<file path="src/rtl/aeolus_cpu_top.sv">
`default_nettype none
// ============================================================================
// Module      : aeolus_cpu_top
// Description : Aeolus 8-bit accumulator CPU with program ROM (triangular
//               number root squared), 16-byte RAM and output register.
// Revision    : 1.0 - initial release
// ============================================================================
module aeolus_cpu_top (
    input  logic       boardCLK,
    input  logic       reset,
    input  logic [7:0] switches,
    output logic [7:0] cpuOut
);

    localparam logic [3:0] c_OP_NOP  = 4'h0;
    localparam logic [3:0] c_OP_LDI  = 4'h1;
    localparam logic [3:0] c_OP_LDM  = 4'h2;
    localparam logic [3:0] c_OP_STM  = 4'h3;
    localparam logic [3:0] c_OP_ADD  = 4'h4;
    localparam logic [3:0] c_OP_SUB  = 4'h5;
    localparam logic [3:0] c_OP_ADDI = 4'h6;
    localparam logic [3:0] c_OP_SUBI = 4'h7;
    localparam logic [3:0] c_OP_AND  = 4'h8;
    localparam logic [3:0] c_OP_OR   = 4'h9;
    localparam logic [3:0] c_OP_IN   = 4'hA;
    localparam logic [3:0] c_OP_OUT  = 4'hB;
    localparam logic [3:0] c_OP_JMP  = 4'hC;
    localparam logic [3:0] c_OP_JZ   = 4'hD;
    localparam logic [3:0] c_OP_JC   = 4'hE;
    localparam logic [3:0] c_OP_HLT  = 4'hF;

    typedef enum logic [0:0] {
        ST_RUN  = 1'b0,
        ST_HALT = 1'b1
    } state_t;

    state_t     state_q, state_d;
    logic [7:0] pc_q, pc_d;
    logic [7:0] acc_q, acc_d;
    logic [7:0] out_q, out_d;
    logic       z_q, z_d;
    logic       c_q, c_d;
    logic [7:0] ram_q [16];

    logic [11:0] w_instr;
    logic [3:0]  w_op;
    logic [7:0]  w_k;
    logic [7:0]  w_ram_rd;
    logic [8:0]  w_sum;
    logic        w_ram_we;
    logic        w_set_z;

    assign w_op     = w_instr[11:8];
    assign w_k      = w_instr[7:0];
    assign w_ram_rd = ram_q[w_k[3:0]];
    assign cpuOut   = out_q;

    // RAM map: 0 = remaining S, 1 = n, 2 = running square, 3 = add counter
    always_comb begin
        w_instr = {c_OP_HLT, 8'h00};
        case (pc_q)
            8'd0:  w_instr = {c_OP_IN,   8'h00};
            8'd1:  w_instr = {c_OP_STM,  8'h00};
            8'd2:  w_instr = {c_OP_LDI,  8'h00};
            8'd3:  w_instr = {c_OP_STM,  8'h01};
            8'd4:  w_instr = {c_OP_LDM,  8'h01};
            8'd5:  w_instr = {c_OP_ADDI, 8'h01};
            8'd6:  w_instr = {c_OP_STM,  8'h01};
            8'd7:  w_instr = {c_OP_LDM,  8'h00};
            8'd8:  w_instr = {c_OP_SUB,  8'h01};
            8'd9:  w_instr = {c_OP_JC,   8'd28};
            8'd10: w_instr = {c_OP_STM,  8'h00};
            8'd11: w_instr = {c_OP_JZ,   8'd13};
            8'd12: w_instr = {c_OP_JMP,  8'd4};
            8'd13: w_instr = {c_OP_LDI,  8'h00};
            8'd14: w_instr = {c_OP_STM,  8'h02};
            8'd15: w_instr = {c_OP_LDM,  8'h01};
            8'd16: w_instr = {c_OP_STM,  8'h03};
            8'd17: w_instr = {c_OP_LDM,  8'h02};
            8'd18: w_instr = {c_OP_ADD,  8'h01};
            8'd19: w_instr = {c_OP_STM,  8'h02};
            8'd20: w_instr = {c_OP_LDM,  8'h03};
            8'd21: w_instr = {c_OP_SUBI, 8'h01};
            8'd22: w_instr = {c_OP_STM,  8'h03};
            8'd23: w_instr = {c_OP_JZ,   8'd25};
            8'd24: w_instr = {c_OP_JMP,  8'd17};
            8'd25: w_instr = {c_OP_LDM,  8'h02};
            8'd26: w_instr = {c_OP_OUT,  8'h00};
            8'd27: w_instr = {c_OP_HLT,  8'h00};
            8'd28: w_instr = {c_OP_LDI,  8'hFF};
            8'd29: w_instr = {c_OP_OUT,  8'h00};
            8'd30: w_instr = {c_OP_HLT,  8'h00};
            default: w_instr = {c_OP_HLT, 8'h00};
        endcase
    end

    always_comb begin
        state_d  = state_q;
        pc_d     = pc_q;
        acc_d    = acc_q;
        out_d    = out_q;
        z_d      = z_q;
        c_d      = c_q;
        w_ram_we = 1'b0;
        w_set_z  = 1'b0;
        w_sum    = 9'd0;
        if (state_q == ST_RUN) begin
            pc_d = pc_q + 8'd1;
            case (w_op)
                c_OP_NOP: ;
                c_OP_LDI: begin acc_d = w_k; w_set_z = 1'b1; end
                c_OP_LDM: begin acc_d = w_ram_rd; w_set_z = 1'b1; end
                c_OP_STM: w_ram_we = 1'b1;
                c_OP_ADD: begin
                    w_sum   = {1'b0, acc_q} + {1'b0, w_ram_rd};
                    acc_d   = w_sum[7:0];
                    c_d     = w_sum[8];
                    w_set_z = 1'b1;
                end
                c_OP_SUB: begin
                    acc_d   = acc_q - w_ram_rd;
                    c_d     = (acc_q < w_ram_rd);
                    w_set_z = 1'b1;
                end
                c_OP_ADDI: begin
                    w_sum   = {1'b0, acc_q} + {1'b0, w_k};
                    acc_d   = w_sum[7:0];
                    c_d     = w_sum[8];
                    w_set_z = 1'b1;
                end
                c_OP_SUBI: begin
                    acc_d   = acc_q - w_k;
                    c_d     = (acc_q < w_k);
                    w_set_z = 1'b1;
                end
                c_OP_AND: begin acc_d = acc_q & w_ram_rd; w_set_z = 1'b1; end
                c_OP_OR:  begin acc_d = acc_q | w_ram_rd; w_set_z = 1'b1; end
                c_OP_IN:  begin acc_d = switches; w_set_z = 1'b1; end
                c_OP_OUT: out_d = acc_q;
                c_OP_JMP: pc_d = w_k;
                c_OP_JZ:  if (z_q) pc_d = w_k;
                c_OP_JC:  if (c_q) pc_d = w_k;
                c_OP_HLT: begin
                    pc_d    = pc_q;
                    state_d = ST_HALT;
                end
                default: ;
            endcase
            if (w_set_z) z_d = (acc_d == 8'h00);
        end
    end

    always_ff @(posedge boardCLK) begin
        if (reset) begin
            state_q <= ST_RUN;
            pc_q    <= 8'h00;
            acc_q   <= 8'h00;
            out_q   <= 8'h00;
            z_q     <= 1'b0;
            c_q     <= 1'b0;
            for (int i = 0; i < 16; i++) ram_q[i] <= 8'h00;
        end else begin
            state_q <= state_d;
            pc_q    <= pc_d;
            acc_q   <= acc_d;
            out_q   <= out_d;
            z_q     <= z_d;
            c_q     <= c_d;
            if (w_ram_we) ram_q[w_k[3:0]] <= acc_q;
        end
    end

endmodule
`default_nettype wire

</file>
<file path="config.mk">
export PLATFORM = ihp-sg13g2
export DESIGN_NAME = aeolus_cpu_top
export DESIGN_NICKNAME = d
export VERILOG_FILES = /design/src/rtl/aeolus_cpu_top.sv
export SDC_FILE = /design/constraint.sdc
export NUM_CORES = 1
export LEC_CHECK = 0
export CAP_MARGIN = 20
export CORE_MARGIN = 25
export CORE_UTILIZATION = 45
export DETAILED_ROUTE_END_ITERATION = 10
export DONT_BUFFER_PORTS = 1
export PLACE_DENSITY_LB_ADDON = 0.12
export SYNTH_ARGS = -nofsm -noshare
export SYNTH_HDL_FRONTEND = slang
export SYNTH_SLANG_ARGS = --single-unit
</file>
<file path="constraint.sdc">
create_clock -name boardCLK -period 3.15 [get_ports boardCLK]
set_clock_uncertainty 0.1 [all_clocks]
set_input_delay 0.1575 -clock boardCLK [delete_from_list [all_inputs] [get_ports boardCLK]]
set_output_delay 0.1575 -clock boardCLK [all_outputs]
set_load 0.05 [all_outputs]
</file>
==> results of run 1 <==
## cell usage in the layout, fill, tap and decap left out, types with 7 or more instances in the layout
| master | instances |
|---|---|
| nor3_1 | 27 |
| buf_2 | 13 |
| nand3b_1 | 139 |
| and4_1 | 9 |
| buf_16 | 16 |
| nor2_1 | 68 |
| a21o_1 | 14 |
| nand4_1 | 59 |
| tiehi | 165 |
| or2_1 | 8 |
| nor2b_1 | 10 |
| a22oi_1 | 26 |
| xnor2_1 | 25 |
| and3_1 | 7 |
| and2_1 | 19 |
| o21ai_1 | 231 |
| nor4_1 | 9 |
| a221oi_1 | 29 |
| dfrbpq_1 | 164 |
| dlygate4sd3_1 | 22 |
| a21oi_1 | 59 |
| nand2b_1 | 29 |
| nand2_1 | 80 |
| nand3_1 | 37 |
| inv_1 | 37 |
| mux2_1 | 21 |
| buf_1 | 159 |
| buf_8 | 33 |
## final timing paths
kind | end | depth (start not counted)
max | acc_q[5]$_SDFFE_PP0N_ | 17
min | register | 3
max reg2reg | acc_q[5]$_SDFFE_PP0N_ | 17
min reg2reg | ram_q[10][7]$_SDFFCE_PN0P_ | 2
## per-layer routing
layer / track usage / wire length [µm]
Metal2: 0.217 / 21900
Metal4: 0.00185 / 2460
Metal5: 0 / 228
Metal3: 0.161 / 22600
## final cells by class
cell class / count / area (µm²) / share of cell area
clock inverter: 5 / 27.2 / 0.00122
multi-input combinational: 938 / 9700 / 0.434
tie: 165 / 1200 / 0.0536
inverter: 32 / 174 / 0.00780
timing repair buffer: 195 / 1650 / 0.0737
clock buffer: 49 / 1500 / 0.0673
sequential: 165 / 8080 / 0.362
## cell families (layout without fill, tap and decap cells)
kind of cell,count (synthesis),after routing
muxes,23,23
DFF,165,165
buffers and inverters,163,281
AOI/OAI and AO/OA,361,361
and+or+nand+nor,526,526
other,1,165
xor gates and xnor gates,28,28
## through the flow
stage / area [µm²] / setup TNS (ns)
after CTS: 22100 / 0
after global placement: 20200 / 0
after detailed placement: 20200 / 0
after global routing: 22300 / -0.00897
final: 22300 / 0
after floorplan: 20400 / 0
## cell usage after synthesis, types with 19 or more instances
cell type  instances  area, µm²
a21oi_1           59        535
a221oi_1          29        421
a22oi_1           26        282
and2_1            19        172
buf_1             88        639
buf_2             23        209
dfrbpq_1         165       8080
inv_1             32        174
mux2_1            21        381
nand2_1           81        588
nand2b_1          29        263
nand3_1           37        336
nand3b_1         139       1770
nand4_1           59        642
nor2_1            68        494
nor3_1            27        245
o21ai_1          231       2100
xnor2_1           25        363
## timing repair
action | 4_1_cts | 5_1_grt
setup buffers | 0 | 5
endpoints found under the setup margin | 0 | 3
gates resized for setup | 0 | 8
hold endpoints to repair | 153 | 0
hold buffers | 22 | 0
## sequential cells by signal, indices dropped and copies added (netlist names), named ones only
name and count:
pc_q 8, state_q 1, c_q 1, z_q 1, acc_q 8, cpuOut 8, ram_q 128
## worst reg2reg max path, stage delays in order (launching register included)
cell and delay [ns]:
dfrbpq_1 0.20, buf_1 0.20, nor2_2 0.14, buf_1 0.16, nand4_1 0.09, nand3_1 0.09
a22oi_1 0.19, a21o_1 0.18, a21oi_2 0.08, a221oi_1 0.21, buf_2 0.17, nor3_1 0.08
nor3_1 0.13, mux2_1 0.19, nand3b_1 0.13, nand2_1 0.07, a21oi_1 0.07, dlygate4sd3_1 0.38
## power by group through the flow
stage / clock network, mW / logic [mW] / registers [mW]
4_1_cts: 2.26 / 0.496 / 2.91
6_report: 2.24 / 0.479 / 2.91
3_5_place_dp: 0 / 0.431 / 2.93
3_3_place_gp: 0 / 0.431 / 2.93
2_1_floorplan: 0 / 0.354 / 2.91
5_1_grt: 2.37 / 0.526 / 2.91
==> run metrics, run 1 <==
status finished, violations left; violated checks fanout limit; number of max-cap violations 0; PD cells approximately 250 nW/µm²; CTS max path bufs 3; CP top delay family buffers and inverters; clk sinks between 150 and 200; CP Data Arrival Time about 3.1 ns; syn_area_per_cell around 15 µm²; hold_ws 0.0148 ns; via count 10233; Tot GR Track Use 0.0937; Via-to-Cell Ratio roughly 6.6; Tightest Pin Transition about 0.61 ns; unrepaired setup endpoints after global routing true; setup violators final 0; Critical Path Max Stage Delay roughly 0.38 ns; I/O Buffers 0; clock root buffer buf_8; DRC 0; Antenna Cells 0; peak supply drop ~7100 µV; boundary pin count 18; number of fill cells in the layout 2469; DIE HEIGHT around 260 µm; fraction of layout cells with a size suffix above 1 0.0536; leak pwr about 1300 nW; highest-delay cell along the critical path dlygate4sd3_1; Min Clock Period, post-route ~3 ns; post-synthesis xor/xnor area fraction 0.0212; Cell Chain, Critical Path buf_1 > nor2_2 > buf_1 > nand4_1 > nand3_1 > a22oi_1 > a21o_1 > a21oi_2 > a221oi_1 > buf_2 > nor3_1 > nor3_1 > mux2_1 > nand3b_1 > nand2_1 > a21oi_1 > dlygate4sd3_1; crit path max fanout 8; Mapped Cells roughly 1300; Synth Cell Area 19200 µm²; initial antenna violation count 0; net switching power figure around 1.1 mW; H-tree depth 5; Final nets 1556; sequential fraction of the synthesis area 0.421; fin util 0.531; Design Power about 5.6 mW; Worst Setup Start Kind register; Synth warnings 1; internal power 4.56 mW; critical path class reg2reg; Buf+Inv Stages, Crit Path 4; flops & latches, synth around 170; commonest register cell after synthesis dfrbpq_1; Clk pwr share 0.398; max-fanout violation count 1; hpwl dp roughly 35 mm; Cell variety after synth 38; first-pass GRT wire length about 70 mm; Comb power frac 0.085; simple-gate share of the synthesized area 0.276; DIE WIDTH roughly 260 µm; later-pin clock latency in the skew report about 0.38 ns; # Taps 0; setup ws final around 0.16 ns; WL final 47.2 mm; P&R area growth vs syn 16.3%; largest family of logic cells by synthesized area simple AND/OR/NAND/NOR gates; post-synthesis mux area share 0.0238; Setup WS pre-CTS about 0.21 ns; complex-gate fraction of the synthesized area 0.184; HP Start reset; clock-pin transition on the worst setup and hold timing paths approximately 0.030 ns; largest net degree at the start of global routing roughly 130; Sequential Power Share 0.517; CTS buffer count slightly below 50; CTS tree built; final hold viol count 0; FMAX around 330 MHz; DR iter-0 viols between 600 and 700; Slew Limit Fails 0; r2r setup slk roughly 0.16 ns; DRT Pass-1 Iters 5; total global routing overflow 0; die area about 66000 µm²; Placer Congestion 0.514; DR WL/cell around 30 µm; vias in the first global route between 10000 and 15000; Crit path required time roughly 3.3 ns; Cell Count Post-Placement about 1400; Final ANT Viol Nets 0; Final Instance Count excl. Fillers 1549; Min-Delay Path Class in2reg; Starting Density 0.457; period utilization 0.950; Core Area around 42000 µm²; cell row count 54; CP endpoint kind register; switching share of power 0.189; Slew HR 0.756
Power figures use the tool's default switching activity.
==> run 2, diff against run 1 <==
HOLD_SLACK_MARGIN = 0.06   (was default)
clock period = 2.8 ns   (was 3.15 ns; I/O delays follow)
==> run 2 against run 1 <==
Net effect:
- the run ends with fanout limit, setup timing unresolved
- cell count rose by 4.1%
- wire length rose by 4.3%
- setup slack got worse by 0.17 ns
- critical path type unchanged
- highest routed layer unchanged
==> run metrics, run 2 (synthesized netlist as in run 1, its figures left out) <==
hpwl dp 35.2 mm (was 34.5 mm); multi-input logic area 9770 µm² (was 9700 µm²); H-tree depth 5 (unchanged); FMAX 355 MHz (was 334 MHz); max-fanout violation count 1 (unchanged); final hold viol count 0 (unchanged); clock-pin transition on the worst setup and hold timing paths 0.03 ns (about the same); clock root buffer buf_8 (unchanged); HP Start reset (unchanged); Largest register FFs 128 (unchanged); crit path max fanout 6 (was 8); CTS buffer count 49 (unchanged); Comb power frac 0.090 (was 0.085); Crit path required time 2.94 ns (was 3.30 ns); reg2reg start pc_q[6]$_SDFFE_PP0P_; initial antenna violation count 0 (unchanged); DRT Pass-1 Iters 5 (unchanged); Tightest Pin Transition 0.642 ns (was 0.611 ns); Min Clock Period, post-route 2.81 ns (was 2.99 ns); status finished, violations left (unchanged); reg2reg end z_q$_SDFFE_PP0P_ (was acc_q[5]$_SDFFE_PP0N_); setup violators final 1 (was 0); r2r worst-path depth 17 (unchanged); internal power 5.15 mW (was 4.56 mW); Final ANT Viol Nets 0 (unchanged); WL final 49.2 mm (was 47.2 mm); via count 10571 (was 10233); Biggest register ram_q (unchanged); DRC 0 (unchanged); Core Area 42000 µm² (unchanged); number of fill cells in the layout 2409 (was 2469); FF/Latch Area 8090 µm² (was 8080 µm²); Final nets 1620 (was 1556); switching share of power 0.190 (was 0.189); PD cells 272 nW/µm² (was 252 nW/µm²); first-pass GRT wire length 72.6 mm (was 70.7 mm); die area 65800 µm² (unchanged); r2r setup slk -0.01 ns (was 0.16 ns); cell row count 54 (unchanged); leak pwr 1280 nW (was 1320 nW); CTS tree built (unchanged); Antenna Cells 0 (unchanged); P&R area growth vs syn 21.5% (was 16.3%); setup ws final -0.0147 ns (was 0.159 ns); hold path cells 4 (was 3); Slew HR 0.744 (was 0.756); number of max-cap violations 0 (unchanged); Metal3 WL 23.3 mm (was 22.6 mm); wl on Metal2 23.3 mm (was 21.9 mm); largest net degree at the start of global routing 106 (was 134); CTS max path bufs 3 (unchanged); net switching power figure 1.21 mW (was 1.06 mW); hold_ws 0.0529 ns (was 0.0148 ns); # Taps 0 (unchanged); Sequential Power Share 0.514 (was 0.517); Clk pwr share 0.396 (was 0.398); Tot GR Track Use 0.0959 (was 0.0937); violated checks fanout limit, setup timing (was fanout limit); accumulated negative setup slack -0.0147 ns (was 0 ns); Min-Delay Path Class in2reg (unchanged); vias in the first global route 10237 (was 10076); CP Data Arrival Time 2.96 ns (was 3.14 ns); CP endpoint kind register (unchanged); total global routing overflow 0 (unchanged); unrepaired setup endpoints after global routing true (unchanged); leading cell type in the layout, fill and taps excluded o21ai_1 (unchanged); fraction of layout cells with a size suffix above 1 0.0676 (was 0.0536); clk sinks 165 (unchanged); most frequent cells in the layout 231 x o21ai_1, 176 x buf_1, 165 x tiehi (was 231 x o21ai_1, 165 x tiehi, 164 x dfrbpq_1); boundary pin count 18 (unchanged); Starting Density 0.457 (unchanged); DR iter-0 viols 732 (was 680); Worst Setup Start Kind register (unchanged); critical path class reg2reg (unchanged); later-pin clock latency in the skew report 0.37 ns (was 0.38 ns); Slew Limit Fails 0 (unchanged); peak supply drop 8490 µV (was 7140 µV); Via-to-Cell Ratio 6.55 (was 6.61); DR WL/cell 30.5 µm (was 30.4 µm); Metal4 WL 2.47 mm (was 2.46 mm); Placer Congestion 0.528 (was 0.514); period utilization 1.01 (was 0.950); I/O Buffers 0 (unchanged); DIE HEIGHT 257 µm (unchanged); DIE WIDTH 257 µm (unchanged)
[run 2: cell types whose count changed in the layout (fill, tap and decap cells not counted), moves of 3 or more]
cell           previous run  this run
dlygate4sd3_1            22        58
buf_1                   159       176
buf_8                    33        39
buf_4                     1         5
dfrbpq_1                164       160
dfrbpq_2                  1         5
nor3_1                   27        24
nor3_2                    3         6
[run 2: worst max-delay path, cell delays in order, from the launching register on]
cell and delay (ns):
dfrbpq_2 0.20, or3_2 0.25, buf_8 0.11, buf_1 0.06, nor2_1 0.08, buf_1 0.13
a21o_1 0.10, nand3_1 0.08, or4_1 0.22, and2_1 0.10, a221oi_1 0.17, buf_2 0.16
xor2_1 0.07, a221oi_1 0.15, buf_2 0.12, nand4_1 0.23, or4_1 0.26, o21ai_1 0.08
[run 2: power by group through the flow]
stage,Sequential (mW),Clock [mW],Combinational (mW)
global placement,3.29,0,0.508
detailed placement,3.29,0,0.509
floorplan,3.27,0,0.398
CTS,3.26,2.55,0.569
finish,3.26,2.52,0.572
global route,3.27,2.65,0.624
[run 2: area by class of cell]
cell class / instances / share of cell area
Clock buffer: 49 / 0.0645
Timing Repair Buffer: 259 / 0.110
Tie cell: 165 / 0.0513
Clock inverter: 5 / 0.00117
Multi-Input combinational cell: 938 / 0.419
Inverter: 32 / 0.00754
Sequential cell: 165 / 0.347
[run 2: repair_timing]
| action | 4_1_cts | 5_1_grt |
|---|---|---|
| gates cloned | 0 | 0 |
| pin swaps | 5 | 12 |
| resized for setup | 2 | 24 |
| hold endpoints to repair | 155 | 0 |
| setup buffers | 4 | 13 |
| setup endpoints to repair | 1 | 20 |
| hold buffers | 58 | 0 |
[run 2: metal layers]
| layer | share of wire | vias to the layer above | GRT usage |
|---|---|---|---|
| Metal1 | - | 5224 | - |
| Metal2 | 0.47 | 4965 | 0.220 |
| Metal3 | 0.47 | 366 | 0.166 |
| Metal4 | 0.050 | 16 | 0.00304 |
| Metal5 | 0.0032 | - | 0.000211 |
[run 2: how the worst max path moves through the flow]
stage | end | slack [ns] | cells after the start | start
6_report | z_q$_SDFFE_PP0P_ | -0.01 | 17 | pc_q[6]$_SDFFE_PP0P_
5_1_grt | z_q$_SDFFE_PP0P_ | -0.15 | 16 | pc_q[6]$_SDFFE_PP0P_
4_1_cts | register | 0.01 | 7 | reset
3_5_place_dp | z_q$_SDFFE_PP0P_ | -0.13 | 14 | pc_q[5]$_SDFFE_PP0P_
3_3_place_gp | z_q$_SDFFE_PP0P_ | -0.03 | 14 | pc_q[5]$_SDFFE_PP0P_
2_1_floorplan | z_q$_SDFFE_PP0P_ | 0.40 | 17 | pc_q[7]$_SDFFE_PP0P_
[run 2: through the flow]
stage                     cell area [µm²]   util  std cells  power (mW)  setup WS, ns
after global placement              20500  0.487       1466        3.80       -0.0252
final                               23300  0.555       1613        6.36       -0.0147
after CTS                           23000  0.547       1582        6.38        0.0107
after detailed placement            20500  0.487       1466        3.80        -0.130
after global routing                23300  0.555       1613        6.55        -0.145
after floorplan                     20400      -       1431        3.67         0.403
==> run 3, diff against run 2 <==
HOLD_SLACK_MARGIN = 0.15   (was 0.06)
==> run 3 against run 2 <==
Net effect:
- critical path type unchanged
- critical endpoint unchanged
- the run still ends with fanout limit, setup timing unresolved
- global-route usage increased by 0.061 points
- wire length increased by 1.1%
- non-clock buffer count increased by 11
- utilization increased by 0.38 points
- count of clock-buffer cells in the layout unchanged
- worst hold slack improved by 0.10 ns
==> run metrics, run 3 (synthesized netlist as in run 1, its figures left out) <==
Min Clock Period, post-route 2.81 ns (about the same); DRT Pass-1 Iters 5 (unchanged); Clk pwr share 0.397 (was 0.396); most frequent cells in the layout 231 x o21ai_1, 178 x buf_1, 165 x tiehi (was 231 x o21ai_1, 176 x buf_1, 165 x tiehi); wl on Metal2 23.7 mm (was 23.3 mm); max-fanout violation count 1 (unchanged); internal power 5.15 mW (about the same); CP endpoint kind register (unchanged); Slew Limit Fails 0 (unchanged); Core Area 42000 µm² (unchanged); CTS max path bufs 3 (unchanged); clock-pin transition on the worst setup and hold timing paths 0.04 ns (was 0.03 ns); I/O Buffers 0 (unchanged); Final nets 1631 (was 1620); CP top delay family simple AND/OR/NAND/NOR gates (unchanged); via count 10664 (was 10571); Crit path required time 2.94 ns (about the same); post-route design area 23500 µm² (was 23300 µm²); Metal3 WL 23.6 mm (was 23.3 mm); number of max-cap violations 0 (unchanged); switching share of power 0.191 (was 0.190); Final Instance Count excl. Fillers 1624 (was 1613); number of fill cells in the layout 2412 (was 2409); cell row count 54 (unchanged); PD cells 271 nW/µm² (was 272 nW/µm²); Starting Density 0.457 (unchanged); hold_ws 0.153 ns (was 0.0529 ns); Critical Path Max Stage Delay 0.26 ns (about the same); DIE WIDTH 257 µm (unchanged); Placer Congestion 0.528 (unchanged); Min-Delay Path Class in2reg (unchanged); Antenna Cells 0 (unchanged); Final ANT Viol Nets 0 (unchanged); status finished, violations left (unchanged); setup violators final 1 (unchanged); crit path max fanout 6 (unchanged); period utilization 1.00 (was 1.01); CTS tree built (unchanged); CTS buffer count 49 (unchanged); die area 65800 µm² (unchanged); final hold viol count 0 (unchanged); uppermost routed layer Metal5 (unchanged); violated checks fanout limit, setup timing (unchanged); critical path class reg2reg (unchanged); leak pwr 1270 nW (was 1280 nW); Comb power frac 0.091 (was 0.090); total global routing overflow 0 (unchanged); Metal4 WL 2.27 mm (was 2.47 mm); Slew HR 0.750 (was 0.744); CP Data Arrival Time 2.95 ns (was 2.96 ns); Biggest register ram_q (unchanged); highest-delay cell along the critical path or3_2 (was or4_1); DRC 0 (unchanged); DR WL/cell 30.6 µm (was 30.5 µm); leading cell type in the layout, fill and taps excluded o21ai_1 (unchanged); Via-to-Cell Ratio 6.57 (was 6.55); setup ws final -0.0111 ns (was -0.0147 ns); Sequential Power Share 0.513 (was 0.514); clk sinks 165 (unchanged); # Taps 0 (unchanged); Tot GR Track Use 0.0965 (was 0.0959); peak supply drop 9420 µV (was 8490 µV); first-pass GRT wire length 73.0 mm (was 72.6 mm); Tightest Pin Transition 0.627 ns (was 0.642 ns); Design Power 6.37 mW (was 6.36 mW); WL final 49.7 mm (was 49.2 mm); largest net degree at the start of global routing 103 (was 106); Buf+Inv Stages, Crit Path 5 (unchanged); hpwl dp 35.2 mm (unchanged); placed cell areas 20500 µm² (unchanged); accumulated negative setup slack -0.0111 ns (was -0.0147 ns); net switching power figure 1.22 mW (was 1.21 mW); fraction of layout cells with a size suffix above 1 0.0671 (was 0.0676); FMAX 356 MHz (was 355 MHz); Cell Count Post-Placement 1466 (unchanged); unrepaired setup endpoints after global routing true (unchanged); P&R area growth vs syn 22.3% (was 21.5%); vias in the first global route 10285 (was 10237); H-tree depth 5 (unchanged); Worst Setup Start Kind register (unchanged); Cell Chain, Critical Path or3_2 > buf_8 > buf_1 > nor2_1 > buf_1 > a21o_1 > nand3_1 > or4_1 > and2_1 > a221oi_1 > buf_2 > xor2_1 > a221oi_1 > buf_2 > nand4_1 > or4_1 > o21ai_1 (unchanged); clock root buffer buf_8 (unchanged); initial antenna violation count 0 (unchanged); DR iter-0 viols 772 (was 732); Largest register FFs 128 (unchanged); boundary pin count 18 (unchanged); DIE HEIGHT 257 µm (unchanged); later-pin clock latency in the skew report 0.37 ns (about the same)
run 3: cell types whose count changed in the layout (fill, tap and decap cells not counted):
cell,change
dlygate4sd3_1,+9
buf_1,+2
run 3: power groups by stage:
stage / logic (mW) / registers [mW] / clock network [mW]
after floorplan: 0.398 / 3.27 / 0
after global placement: 0.508 / 3.29 / 0
after detailed placement: 0.509 / 3.29 / 0
after CTS: 0.571 / 3.26 / 2.55
after global routing: 0.629 / 3.27 / 2.65
final: 0.578 / 3.26 / 2.53
run 3: path summary, 6_finish.rpt:
kind | start | endpoint | slack, ns | depth (start not counted)
min | reset | acc_q[7]$_SDFFE_PP0N_ | 0.15 | 3
max | pc_q[6]$_SDFFE_PP0P_ | z_q$_SDFFE_PP0P_ | -0.01 | 17
max reg2reg | pc_q[6]$_SDFFE_PP0P_ | z_q$_SDFFE_PP0P_ | -0.01 | 17
min reg2reg | ram_q[9][7]$_SDFFCE_PN0P_ | ram_q[9][7]$_SDFFCE_PN0P_ | 0.20 | 2
run 3: final cells by class:
class	instances	area (µm²)	share of cell area
clock buffer	49	1500	0.0640
clock inverter	5	27.2	0.00116
inverter	32	176	0.00749
multi-input combinational	938	9770	0.416
sequential	165	8090	0.345
tie	165	1200	0.0510
timing repair buffer	270	2730	0.116
run 3: metal layers:
layer,track usage,vias to the layer above
Metal1,-,5254
Metal5,0.000211,-
Metal3,0.167,373
Metal2,0.222,5026
Metal4,0.00238,11
run 3: worst reg2reg max path, delay by kind of cell (launching register included):
family,cells,stage delay [ns]
AND/OR/NAND/NOR,7,1.24
XOR/XNOR,1,0.07
flip-flops,1,0.20
AO/OA/AOI/OAI,4,0.49
buffers and inverters,5,0.60
run 3: repair_timing:
item,4_1_cts,5_1_grt
endpoints found under the hold margin,161,0
gates resized for setup,2,24
setup buffers,4,13
pin swaps,5,12
hold buffers,67,0
endpoints found under the setup margin,1,21
run 3: stage by stage:
step | utilization | setup slack (ns)
2_1_floorplan | - | 0.403
3_3_place_gp | 0.487 | -0.0252
3_5_place_dp | 0.487 | -0.130
4_1_cts | 0.551 | 0.0160
5_1_grt | 0.559 | -0.145
6_report | 0.559 | -0.0111
